### src/rtl/shift_pkg.sv
// Shared definitions for the universal shift register family.
package shift_pkg;

  localparam int SHIFT_MODE_W = 3;

  // Operation select. Codes 6 and 7 are reserved and treated as HOLD.
  typedef enum logic [SHIFT_MODE_W-1:0] {
    HOLD = 3'd0,
    SHR  = 3'd1,
    SHL  = 3'd2,
    ROTR = 3'd3,
    ROTL = 3'd4,
    LOAD = 3'd5
  } shift_mode_e;

endpackage

### src/rtl/shift_fill_ctr.sv
// Saturating fill counter: counts shifted-in stages, flags full and the
// single cycle in which the register first fills by shifting.
module shift_fill_ctr #(
  parameter int DEPTH = 4,
  parameter int CW    = $clog2(DEPTH + 1)
) (
  input  logic          clk,
  input  logic          resetn,
  input  logic          shift_en,
  input  logic          load_en,
  output logic [CW-1:0] valid_cnt,
  output logic          full,
  output logic          fill_pulse
);

  localparam logic [CW-1:0] DEPTH_C    = CW'(DEPTH);
  localparam logic [CW-1:0] DEPTH_M1_C = CW'(DEPTH - 1);

  logic [CW-1:0] cnt_q, cnt_d;
  logic          full_q, full_d;
  logic          fill_q, fill_d;

  // Next count: LOAD fills outright, shifts increment and saturate at DEPTH.
  always_comb begin
    cnt_d  = cnt_q;
    fill_d = 1'b0;
    if (load_en) begin
      cnt_d = DEPTH_C;
    end else if (shift_en) begin
      if (cnt_q != DEPTH_C) begin
        cnt_d = cnt_q + 1'b1;
      end
      fill_d = (cnt_q == DEPTH_M1_C);
    end
    full_d = (cnt_d == DEPTH_C);
  end

  // Registered counter and flags; synchronous active-low reset.
  always_ff @(posedge clk) begin
    if (!resetn) begin
      cnt_q  <= '0;
      full_q <= 1'b0;
      fill_q <= 1'b0;
    end else begin
      cnt_q  <= cnt_d;
      full_q <= full_d;
      fill_q <= fill_d;
    end
  end

  assign valid_cnt  = cnt_q;
  assign full       = full_q;
  assign fill_pulse = fill_q;

endmodule

### src/rtl/shift_reg_univ.sv
// Universal shift register: DEPTH stages of WIDTH bits with hold, shift,
// rotate and parallel load, plus a fill counter for serdes/delay-line use.
module shift_reg_univ #(
  parameter int WIDTH = 1,
  parameter int DEPTH = 4,
  parameter int CW    = $clog2(DEPTH + 1)
) (
  input  logic                   clk,
  input  logic                   resetn,
  input  logic [2:0]             mode,
  input  logic [WIDTH-1:0]       sin_r,
  input  logic [WIDTH-1:0]       sin_l,
  input  logic [WIDTH*DEPTH-1:0] pdata,
  output logic [WIDTH-1:0]       sout_r,
  output logic [WIDTH-1:0]       sout_l,
  output logic [WIDTH*DEPTH-1:0] pout,
  output logic [CW-1:0]          valid_cnt,
  output logic                   full,
  output logic                   fill_pulse
);

  import shift_pkg::*;

  logic [WIDTH-1:0] stage_q [DEPTH];
  logic [WIDTH-1:0] stage_d [DEPTH];
  logic             shift_en;
  logic             load_en;

  // Mode decode; reserved codes fall through to hold.
  always_comb begin
    stage_d  = stage_q;
    shift_en = 1'b0;
    load_en  = 1'b0;
    case (shift_mode_e'(mode))
      SHR: begin
        shift_en   = 1'b1;
        stage_d[0] = sin_r;
        for (int k = 1; k < DEPTH; k++) stage_d[k] = stage_q[k-1];
      end
      SHL: begin
        shift_en         = 1'b1;
        stage_d[DEPTH-1] = sin_l;
        for (int k = 0; k < DEPTH - 1; k++) stage_d[k] = stage_q[k+1];
      end
      ROTR: begin
        stage_d[0] = stage_q[DEPTH-1];
        for (int k = 1; k < DEPTH; k++) stage_d[k] = stage_q[k-1];
      end
      ROTL: begin
        stage_d[DEPTH-1] = stage_q[0];
        for (int k = 0; k < DEPTH - 1; k++) stage_d[k] = stage_q[k+1];
      end
      LOAD: begin
        load_en = 1'b1;
        for (int k = 0; k < DEPTH; k++) stage_d[k] = pdata[k*WIDTH +: WIDTH];
      end
      default: begin
        stage_d = stage_q;
      end
    endcase
  end

  // Stage array register; reset clears every stage regardless of mode.
  always_ff @(posedge clk) begin
    if (!resetn) begin
      for (int k = 0; k < DEPTH; k++) stage_q[k] <= '0;
    end else begin
      stage_q <= stage_d;
    end
  end

  // Pack stages onto the parallel output, stage k in slice k.
  always_comb begin
    pout = '0;
    for (int k = 0; k < DEPTH; k++) pout[k*WIDTH +: WIDTH] = stage_q[k];
  end

  assign sout_r = stage_q[DEPTH-1];
  assign sout_l = stage_q[0];

  shift_fill_ctr #(
    .DEPTH (DEPTH),
    .CW    (CW)
  ) u_fill_ctr (
    .clk        (clk),
    .resetn     (resetn),
    .shift_en   (shift_en),
    .load_en    (load_en),
    .valid_cnt  (valid_cnt),
    .full       (full),
    .fill_pulse (fill_pulse)
  );

endmodule

### config.mk
export PLATFORM = ihp-sg13g2
export DESIGN_NAME = shift_reg_univ
export DESIGN_NICKNAME = d
export VERILOG_FILES = /design/src/rtl/shift_pkg.sv /design/src/rtl/shift_fill_ctr.sv /design/src/rtl/shift_reg_univ.sv
export SDC_FILE = /design/constraint.sdc
export NUM_CORES = 1
export LEC_CHECK = 0
export ABC_AREA = 1
export BUFFER_PORTS_ARGS = -buffer_cell sg13g2_buf_2
export CORE_AREA = 35 35 98 101
export CTS_BUF_LIST = sg13g2_buf_4 sg13g2_buf_8
export DETAILED_ROUTE_END_ITERATION = 7
export DIE_AREA = 0 0 133 136
export PLACE_DENSITY_LB_ADDON = 0.08
export SETUP_SLACK_MARGIN = 0.02
export SKIP_LAST_GASP = 1
export SLEW_MARGIN = 30
export SYNTH_ARGS = -nofsm -noshare
export SYNTH_HDL_FRONTEND = slang
export SYNTH_SLANG_ARGS = --single-unit
### constraint.sdc
create_clock -name clk -period 1.2 [get_ports clk]
set_input_delay 0 -clock clk [delete_from_list [all_inputs] [get_ports clk]]
set_output_delay 0 -clock clk [all_outputs]
set_load 0.05 [all_outputs]
==> out/results.ini, run 1 <==
[worst_setup_path]
worstPathBufferInverterCount = 1
cp.depth = 5
crit_start = u_fill_ctr.valid_cnt[1]
r2r_end = u_fill_ctr.full
r2r_start = u_fill_ctr.valid_cnt[1]
path_delay_family = compound AO/OA/AOI/OAI gates
max_stage_delay_ns = 0.19
worst-endpoint-required_ns = 1.25
arrival_ns = 0.76
critPathMaxFanout = 3
critPathCaptureType = flip-flop
crit_end = u_fill_ctr.full
reg2reg_depth = 5
cp_cell_sequence = inv_1 -> a22oi_1 -> o21ai_1 -> nand2_1 -> nor2_1
worstSetupPathType = flip-flop to flip-flop
reg2reg_slack_ns = 0.49
crit_path_top_delay_cell = dfrbpq_1
start_kind = flip-flop

[clock_network]
cts_root_buf = buf_4
htreeDepth = 1
numCtsBuffers = 3
post-cts-setup-buffers = 0
post_cts_resized = 0
clk_latency_ns = 0.17
clkTransAtPathRegs_ns = 0.04
hold_buffers = 0
clockBufferDepth = 2
cts.sinks = 9
cts_tree = done

[global_route]
antenna_found_initial = 0
grt_first_pass_wirelength_mm = 3.76
grt_max_degree = 7
overflow = 0
grt_usage_pct = 1.99
grt_pass1_vias = 558

[sta]
fmax_mhz = 1400
worstMarginPinSlew_ns = 0.215
max-slew-margin-rel_pct = 91.4
finalCritPeriodShare_pct = 59.6
drv_fanout = 0
rsz0062_at_grt = no
timing.setup.tns_ns = 0
fin_ws_ns = 0.485
whs_ns = 0.0368
hold_viol = 0
slew_viol_final = 0
period_minus_slack_ns = 0.715
skew_ns = 0.00132
setup_violations = 0

[placement]
hpwl_mm = 2.19
post_dp_cell_area_um2 = 1250
gp_congestion = 0.496
dpl_worst_slack_ns = 0.397
port_buffers = 21

[synth]
ys_ff_latch = 9
ys_types = 19
avgSynthCellArea_um2 = 13.7
synth_cells = 74
synthTopCellsByArea = dfrbpq_1 (44%), nand2_1 (6.5%), nand3_1 (6.3%), o21ai_1 (5.4%), nor2_1 (5.0%)
synth_top_area_share_pct = 43.6
yosysTopAreaCell = dfrbpq_1
synth_seq_area_share_pct = 43.6
yosysWarnings = 1
syn-cell-area_um2 = 1010

[routing]
vias = 531
ant_nets = 0
dr.pass1.iters = 4
drc = 0
first_iter_violations = 10
vias_per_cell = 5.06
drt_wl_total_mm = 2.53
avgRoutedWirePerCell_um = 24.1

[layout]
area_delta_synth_final_pct = 28.0
final_cell_area_um2 = 1300
antenna_cells = 0
multi_input_area_um2 = 475
drive_above_1_share_pct = 35.2
fill_cells = 268
num-nets-final = 117
seqCellArea_um2 = 441

[min_path]
hold_path.class = input port to flip-flop

[floorplan]
die_area_um2 = 18100
start_util_pct = 26.6
die_height_um = 136
rows = 16
io_pins = 22
core-area_um2 = 3800
tap_cells = 0
die_w_um = 133

[power_and_ir_drop]
p_leak_uw = 0.160
vdd_drop_max_mv = 3.19
p_per_area_nw_per_um2 = 587

[outcome]
status = finished clean

[run]
maxCapViolations = 0

## stage by stage
| step | total power, uW | util (%) | std cells |
|---|---|---|---|
| floorplan | 551 | - | 82 |
| global placement | 605 | 32.8 | 101 |
| detailed placement | 604 | 32.8 | 101 |
| CTS | 773 | 34.1 | 105 |
| global route | 799 | 34.1 | 105 |
| finish | 761 | 34.1 | 105 |
## placed cells by master (no fill, tap or decap)
cell type  Yosys  layout
nor2b_2        1       1
a22oi_1        3       3
buf_2          0      21
inv_4          3       3
o21ai_1        6       6
nor3_1         3       3
nand2_2        4       4
nor2_1         7       7
nor2_2         2       2
nand3_1        7       7
inv_2          2       2
buf_4          0       3
dfrbpq_1       9       9
nor3_2         1       1
nand2_1        9       9
xor2_1         1       1
inv_1          5       6
nor2b_1        4       4
tiehi          1       9
a21oi_1        4       4
## metal layers
layer / wire length [um] / vias up / global-route usage [%]
Metal5: 0 / - / 0
Metal4: 10 / 0 / 0
Metal3: 1190 / 2 / 3.44
Metal2: 1330 / 229 / 4.67
Metal1: - / 300 / -
## sequential cells by signal, summed over array words and instances (netlist names)
register,count
pout,2
u_fill_ctr.fill_pulse,1
sout_l,1
sout_r,1
u_fill_ctr.valid_cnt,3
u_fill_ctr.full,1
## how the worst min path moves through the flow
stage	to	depth (start not counted)	slack, ns	start
6_report	pout[2]	3	0.04	resetn
2_1_floorplan	pout[1]	2	0.09	resetn
4_1_cts	sout_r	3	0.03	resetn
5_1_grt	sout_l	3	0.05	resetn
3_5_place_dp	pout[2]	3	0.21	resetn
3_3_place_gp	sout_r	3	0.21	resetn
## synth_stat cells
library cell / n
nand2_1: 9
inv_1: 5
nor3_1: 3
nor2_2: 2
dfrbpq_1: 9
xor2_1: 1
inv_2: 2
o21ai_1: 6
nor3_2: 1
a22oi_1: 3
inv_4: 3
nor2b_1: 4
nor2_1: 7
nand3_1: 7
buf_1: 2
a21oi_1: 4
tiehi: 1
nand2_2: 4
nor2b_2: 1
## worst register-to-register path, stage by stage (launching register included)
cell      delay, ns
dfrbpq_1       0.19
inv_1          0.06
a22oi_1        0.08
o21ai_1        0.13
nand2_1        0.08
nor2_1         0.06
## where the power goes
part / internal (uW) / switching [uW] / total [uW]
registers: 432 / 13.6 / 445
logic: 48.6 / 102 / 150
clock network: 94.2 / 70.7 / 165
total: 574 / 186 / 761
## kinds of logic after synthesis
kind of cell,Yosys count,share of synthesized area (%)
DFF,9,43.6
and+or+nand+nor,38,33.3
AOI/OAI and AO/OA,13,12.2
other,1,0.717
xor gates and xnor gates,1,1.43
buffers and inverters,12,8.78
## cell type report
type                    instances  area share [%]
clock buffers                   3            3.36
clock inverters                 1           0.420
inverters                      10            5.74
multi-input cells              52            36.7
flip-flops and latches          9            34.0
tie cells                       9            5.04
repair buffers                 21            14.7
Note: power is estimated with default switching activity, not from simulation.
==> inputs of run 2 (changes only) <==
Settings changed: ABC_AREA 1 to 0.
Clock period 1.2 ns to 0.8 ns, I/O delays scaled along.
==> run 2 against run 1 <==
Net effect: first-iteration DRC count is 130% higher; largest power group unchanged; sequential cell count is the same; highest routed layer unchanged; via count increased by 29%; setup slack worse by 0.48 ns; critical path type unchanged; routed wire length increased by 29%; cell area grew 23%; die area unchanged; clock power is 53% higher.
==> out/results.ini, run 2 <==
[power_and_ir_drop]
p_sw_share_pct = 24.9
intPower_uw = 889
p_clk_share_pct = 21.3
p_per_area_nw_per_um2 = 746
p_leak_uw = 0.142
p_seq_share_pct = 56.2
vdd_drop_max_mv = 7.28
p_sw_uw = 295
power_uw = 1180
pwr-share-comb_pct = 22.5

[floorplan]
io_pins = 22
die_height_um = 136
die_area_um2 = 18100
tap_cells = 0
die_w_um = 133
core-area_um2 = 3800
rows = 16
start_util_pct = 34.0

[synth]
ys_ff_latch = 9
yosysMostFrequentCell = o21ai_1
synthTopCellsByCount = o21ai_1 (15), dfrbpq_1 (9), nand2b_1 (9)
synth_compound_area_share_pct = 25.2
avgSynthCellArea_um2 = 14.4
yosysWarnings = 1
syn-cell-area_um2 = 1290
synth_comb_area_leader = compound AO/OA/AOI/OAI gates
synth_top_area_share_pct = 34.1
synth-xor-area-share_pct = 1.12
synthFlopType = dfrbpq_1
synth_mux_area_share_pct = 2.81
synth_seq_area_share_pct = 34.1
yosysTopAreaCell = dfrbpq_1
synthTopCellsByArea = dfrbpq_1 (34%), o21ai_1 (11%), buf_8 (7.3%), nand2b_1 (6.3%), a221oi_1 (4.5%)
synth_cells = 90
ys_types = 26
synth-simple-area-share_pct = 21.9

[sta]
skew_ns = 0.000798
drv_fanout = 0
worstMarginPinSlew_ns = 0.154
period_minus_slack_ns = 0.790
slew_viol_final = 0
finalCritPeriodShare_pct = 98.8
setup_violations = 0
fin_ws_ns = 0.00953
rsz0062_at_grt = yes
max-slew-margin-rel_pct = 93.8
hold_viol = 0
fmax_mhz = 1270

[routing]
vias_per_cell = 5.25
avgRoutedWirePerCell_um = 25.0
ant_nets = 0
dr.pass1.iters = 3
first_iter_violations = 23
vias = 683
drt_wl_total_mm = 3.25
drc = 0

[placement]
hpwl_mm = 2.61
gp_congestion = 0.489
dpl_worst_slack_ns = 0.0222
port_buffers = 21

[layout]
largest_register_ffs = 3
final_util_pct = 41.7
final_common_cell = buf_2
area_delta_synth_final_pct = 22.7
antenna_cells = 0
fill_cells = 265
num-nets-final = 142
seqCellArea_um2 = 446
final_cell_mix = buf_2 (24), o21ai_1 (15), buf_1 (13)
multi_input_area_um2 = 677
drive_above_1_share_pct = 27.7

[worst_setup_path]
critPathMaxFanout = 7
critPathCaptureType = flip-flop
cp_cell_sequence = buf_2 -> inv_1 -> nand4_1 -> a21o_1 -> a21oi_1
crit_path_top_delay_cell = dfrbpq_2
start_kind = flip-flop
worst-endpoint-required_ns = 0.85
arrival_ns = 0.84
crit_start = u_fill_ctr.valid_cnt[1]
r2r_start = u_fill_ctr.valid_cnt[1]
worstSetupPathType = flip-flop to flip-flop
max_stage_delay_ns = 0.21
worstPathBufferInverterCount = 2
path_delay_family = flip-flops

[clock_network]
clockBufferDepth = 2
htreeDepth = 1
clk_latency_ns = 0.17
cts_tree = done
hold_buffers = 0
cts_root_buf = buf_4
clkTransAtPathRegs_ns = 0.04
numCtsBuffers = 3
cts.sinks = 9

[global_route]
grt_first_pass_wirelength_mm = 4.81
antenna_found_initial = 0
overflow = 0
grt_max_degree = 9
grt_usage_pct = 2.47
grt_pass1_vias = 742

[outcome]
status = finished clean

[run]
maxCapViolations = 0

[min_path]
hold_path.class = input port to flip-flop
holdCritStartpoint = resetn

run 2: worst paths after layout:
path / cells after the start / slack (ns) / end
worst max-delay path: 5 / 0.01 / u_fill_ctr.valid_cnt[1]
worst min-delay path: 3 / 0.05 / sout_r
worst max register to register: 5 / 0.01 / u_fill_ctr.valid_cnt[1]
worst min register to register: 2 / 0.34 / u_fill_ctr.fill_pulse
run 2: area by class of cell:
| class | count | share of cell area [%] |
|---|---|---|
| clock buffers | 3 | 2.74 |
| clock inverters | 1 | 0.343 |
| inverters | 7 | 2.40 |
| multi-input cells | 64 | 42.6 |
| flip-flops and latches | 9 | 28.1 |
| tie cells | 9 | 4.11 |
| repair buffers | 37 | 19.7 |
run 2: logic make-up after synthesis:
logic type      Yosys count
flops                     9
simple gates             30
buf+inv                  16
other cells               1
mux                       2
xor+xnor                  1
compound gates           31
run 2: power groups by stage:
stage	combinational (uW)	clock, uW	sequential, uW
global placement	266	0	674
global route	292	282	669
floorplan	159	0	714
detailed placement	265	0	675
finish	266	252	666
CTS	269	265	666
run 2: tightest hold or removal path: stages:
cell and delay, ns:
buf_2 0.10, o21ai_1 0.05, a21oi_1 0.03
run 2: layer usage:
layer | track usage (%) | part of all wire [%] | vias up | wire (um)
Metal4 | 0 | 0.12 | 0 | 4
Metal2 | 6.03 | 54 | 290 | 1770
Metal5 | 0 | 0 | - | 0
Metal1 | - | - | 389 | -
Metal3 | 4.06 | 46 | 4 | 1480
run 2: per-stage QoR:
| stage | cells | hold WS, ns | area (um2) | setup TNS (ns) |
|---|---|---|---|---|
| after floorplan | 98 | 0.0871 | 1360 | -0.124 |
| after global placement | 125 | 0.235 | 1520 | 0 |
| after detailed placement | 125 | 0.236 | 1520 | 0 |
| after CTS | 130 | 0.0545 | 1580 | 0 |
| after global routing | 130 | 0.0565 | 1590 | -0.0987 |
| final | 130 | 0.0523 | 1590 | 0 |
run 2: timing repair:
action                     CTS  global route
setup buffers                1             0
pin swaps                    2             0
setup endpoints to repair    2             3
gates resized for setup      0             1
==> inputs of run 3 (changes only) <==
Settings changed: HOLD_SLACK_MARGIN set to 0.08, SYNTH_HIERARCHICAL set to 1.
==> run 3 against run 2 <==
Net effect: first-iteration DRC count increased by 43%; hold slack gained 0.050 ns; setup slack better by 0.14 ns; largest power group unchanged; critical endpoint is now u_fill_ctr/valid_cnt[2].
==> out/results.ini, run 3 <==
[sta]
fmax_mhz = 1550
period_minus_slack_ns = 0.646
fin_ws_ns = 0.154
rsz0062_at_grt = no
slew_viol_final = 0
setup_violations = 0
worstMarginPinSlew_ns = 0.197
drv_fanout = 0
finalCritPeriodShare_pct = 80.7
hold_viol = 0
skew_ns = 0.00226
timing.setup.tns_ns = 0
max-slew-margin-rel_pct = 92.1

[floorplan]
core-area_um2 = 3800
die_area_um2 = 18100
start_util_pct = 27.6
die_height_um = 136
io_pins = 22
tap_cells = 0
rows = 16
die_w_um = 133

[layout]
area_delta_synth_final_pct = 31.3
num-nets-final = 120
final_common_cell = buf_2
drive_above_1_share_pct = 28.7
final_cell_mix = buf_2 (23), tiehi (9), inv_1 (8), o21ai_1 (8)
antenna_cells = 0
final_util_pct = 36.2
largest_register_ffs = 3

[clock_network]
post_cts_resized = 0
htreeDepth = 1
post-cts-setup-buffers = 0
clk_latency_ns = 0.17
clkTransAtPathRegs_ns = 0.04
hold_buffers = 4
numCtsBuffers = 3
clockBufferDepth = 2
cts_root_buf = buf_4
cts.sinks = 9
cts_tree = done

[worst_setup_path]
crit_end = u_fill_ctr/valid_cnt[2]
reg2reg_depth = 3
max_stage_delay_ns = 0.21
worstSetupPathType = flip-flop to flip-flop
start_kind = flip-flop
r2r_end = u_fill_ctr/valid_cnt[2]
path_delay_family = flip-flops
crit_path_top_delay_cell = dfrbpq_2
critPathMaxFanout = 4
r2r_start = u_fill_ctr/valid_cnt[1]
arrival_ns = 0.70
reg2reg_slack_ns = 0.15
worst-endpoint-required_ns = 0.85
critPathCaptureType = flip-flop
worstPathBufferInverterCount = 0
cp_cell_sequence = nand3_1 -> xor2_1 -> a21oi_1
cp.depth = 3
crit_start = u_fill_ctr/valid_cnt[1]

[power_and_ir_drop]
vdd_drop_max_mv = 6.50
p_clk_share_pct = 22.1
p_sw_share_pct = 22.6
pwr-share-comb_pct = 19.3
p_sw_uw = 254
intPower_uw = 872
p_per_area_nw_per_um2 = 818
p_seq_share_pct = 58.6
p_leak_uw = 0.154

[synth]
synth_cells = 70
synthTopCellsByArea = dfrbpq_1 (42%), o21ai_1 (6.9%), buf_8 (6.7%), nor2_1 (4.8%), a221oi_1 (4.2%)
ys_ff_latch = 9
ys_types = 23
synthTopCellsByCount = dfrbpq_1 (9), o21ai_1 (8), inv_1 (7), nor2_1 (7)
yosysWarnings = 4
synth_top_area_share_pct = 42.0
synthFlopType = dfrbpq_1
yosysTopAreaCell = dfrbpq_1
yosysMostFrequentCell = dfrbpq_1
avgSynthCellArea_um2 = 15.0
synth_seq_area_share_pct = 42.0
syn-cell-area_um2 = 1050

[min_path]
hold_path.class = input port to flip-flop

[routing]
drt_wl_total_mm = 2.44
ant_nets = 0
vias_per_cell = 4.84
drc = 0
vias = 523
first_iter_violations = 33
dr.pass1.iters = 4
avgRoutedWirePerCell_um = 22.6

[placement]
dpl_worst_slack_ns = 0.0582
hpwl_mm = 2.07
port_buffers = 21
gp_congestion = 0.496

[global_route]
grt_first_pass_wirelength_mm = 3.79
grt_usage_pct = 1.99
grt_pass1_vias = 596
grt_max_degree = 9
overflow = 0
antenna_found_initial = 0

[outcome]
status = finished clean

[run]
maxCapViolations = 0

-- run 3: cell types whose count changed after synthesis, moves of 2 or more --
cell      change
buf_4         -2
nor2_1        +2
nand3b_1      -3
xor2_1        +2
nand2_1       +2
nor4_1        -2
o21ai_1       -7
a22oi_1       -2
nand2b_1      -6
-- run 3: routing by layer --
metal   vias to the layer above  track usage, %  wire length, um
Metal5                        -               0                0
Metal4                        0               0               21
Metal3                        6            3.73             1280
Metal2                      216            4.26             1140
Metal1                      301               -                -
-- run 3: worst min path at each step --
stage,startpoint,to,slack (ns),cells after the start
CTS,sin_l,sout_r,0.09,5
detailed placement,resetn,sout_l,0.20,3
global route,sin_l,sout_r,0.15,5
global placement,resetn,u_fill_ctr/full,0.21,3
floorplan,resetn,sout_l,0.09,2
finish,sin_l,sout_r,0.10,5
-- run 3: power by group through the flow --
stage	sequential (uW)	clock, uW	combinational [uW]
2_1_floorplan	709	0	109
3_5_place_dp	667	0	210
3_3_place_gp	668	0	211
6_report	660	249	218
5_1_grt	663	271	243
4_1_cts	660	258	222
-- run 3: metrics by stage --
stage | hold slack [ns] | cell area (um2) | power, uW | instances
3_5_place_dp | 0.204 | 1260 | 877 | 100
2_1_floorplan | 0.0874 | 1100 | 818 | 77
5_1_grt | 0.146 | 1380 | 1180 | 108
4_1_cts | 0.0905 | 1380 | 1140 | 108
3_3_place_gp | 0.206 | 1260 | 878 | 100
6_report | 0.102 | 1380 | 1130 | 108
-- run 3: cell type report --
cell class / instances / area, um2
clock buffer: 3 / 43.5
clock inverter: 1 / 5.44
fill: 272 / 2430
inverter: 7 / 38.1
multi-input combinational: 47 / 470
sequential: 9 / 445
tie: 9 / 65.3
timing repair buffer: 32 / 310
-- run 3: kinds of logic (layout without fill, tap and decap cells) --
logic type             Yosys count  in the layout  share of synthesized area (%)
AND/OR/NAND/NOR                 25             25                           20.8
AO/OA/AOI/OAI                   18             18                           18.2
buffers and inverters           12             43                           11.8
flip-flops                       9              9                           42.0
XOR/XNOR                         3              3                           4.15
other                            2              9                           1.38
multiplexers                     1              1                           1.73
-- run 3: worst min-delay path, delay by kind of cell --
family	cells	cell delay, ns
AOI/OAI and AO/OA	1	0.05
and+or+nand+nor	2	0.10
buffers and inverters	2	0.09
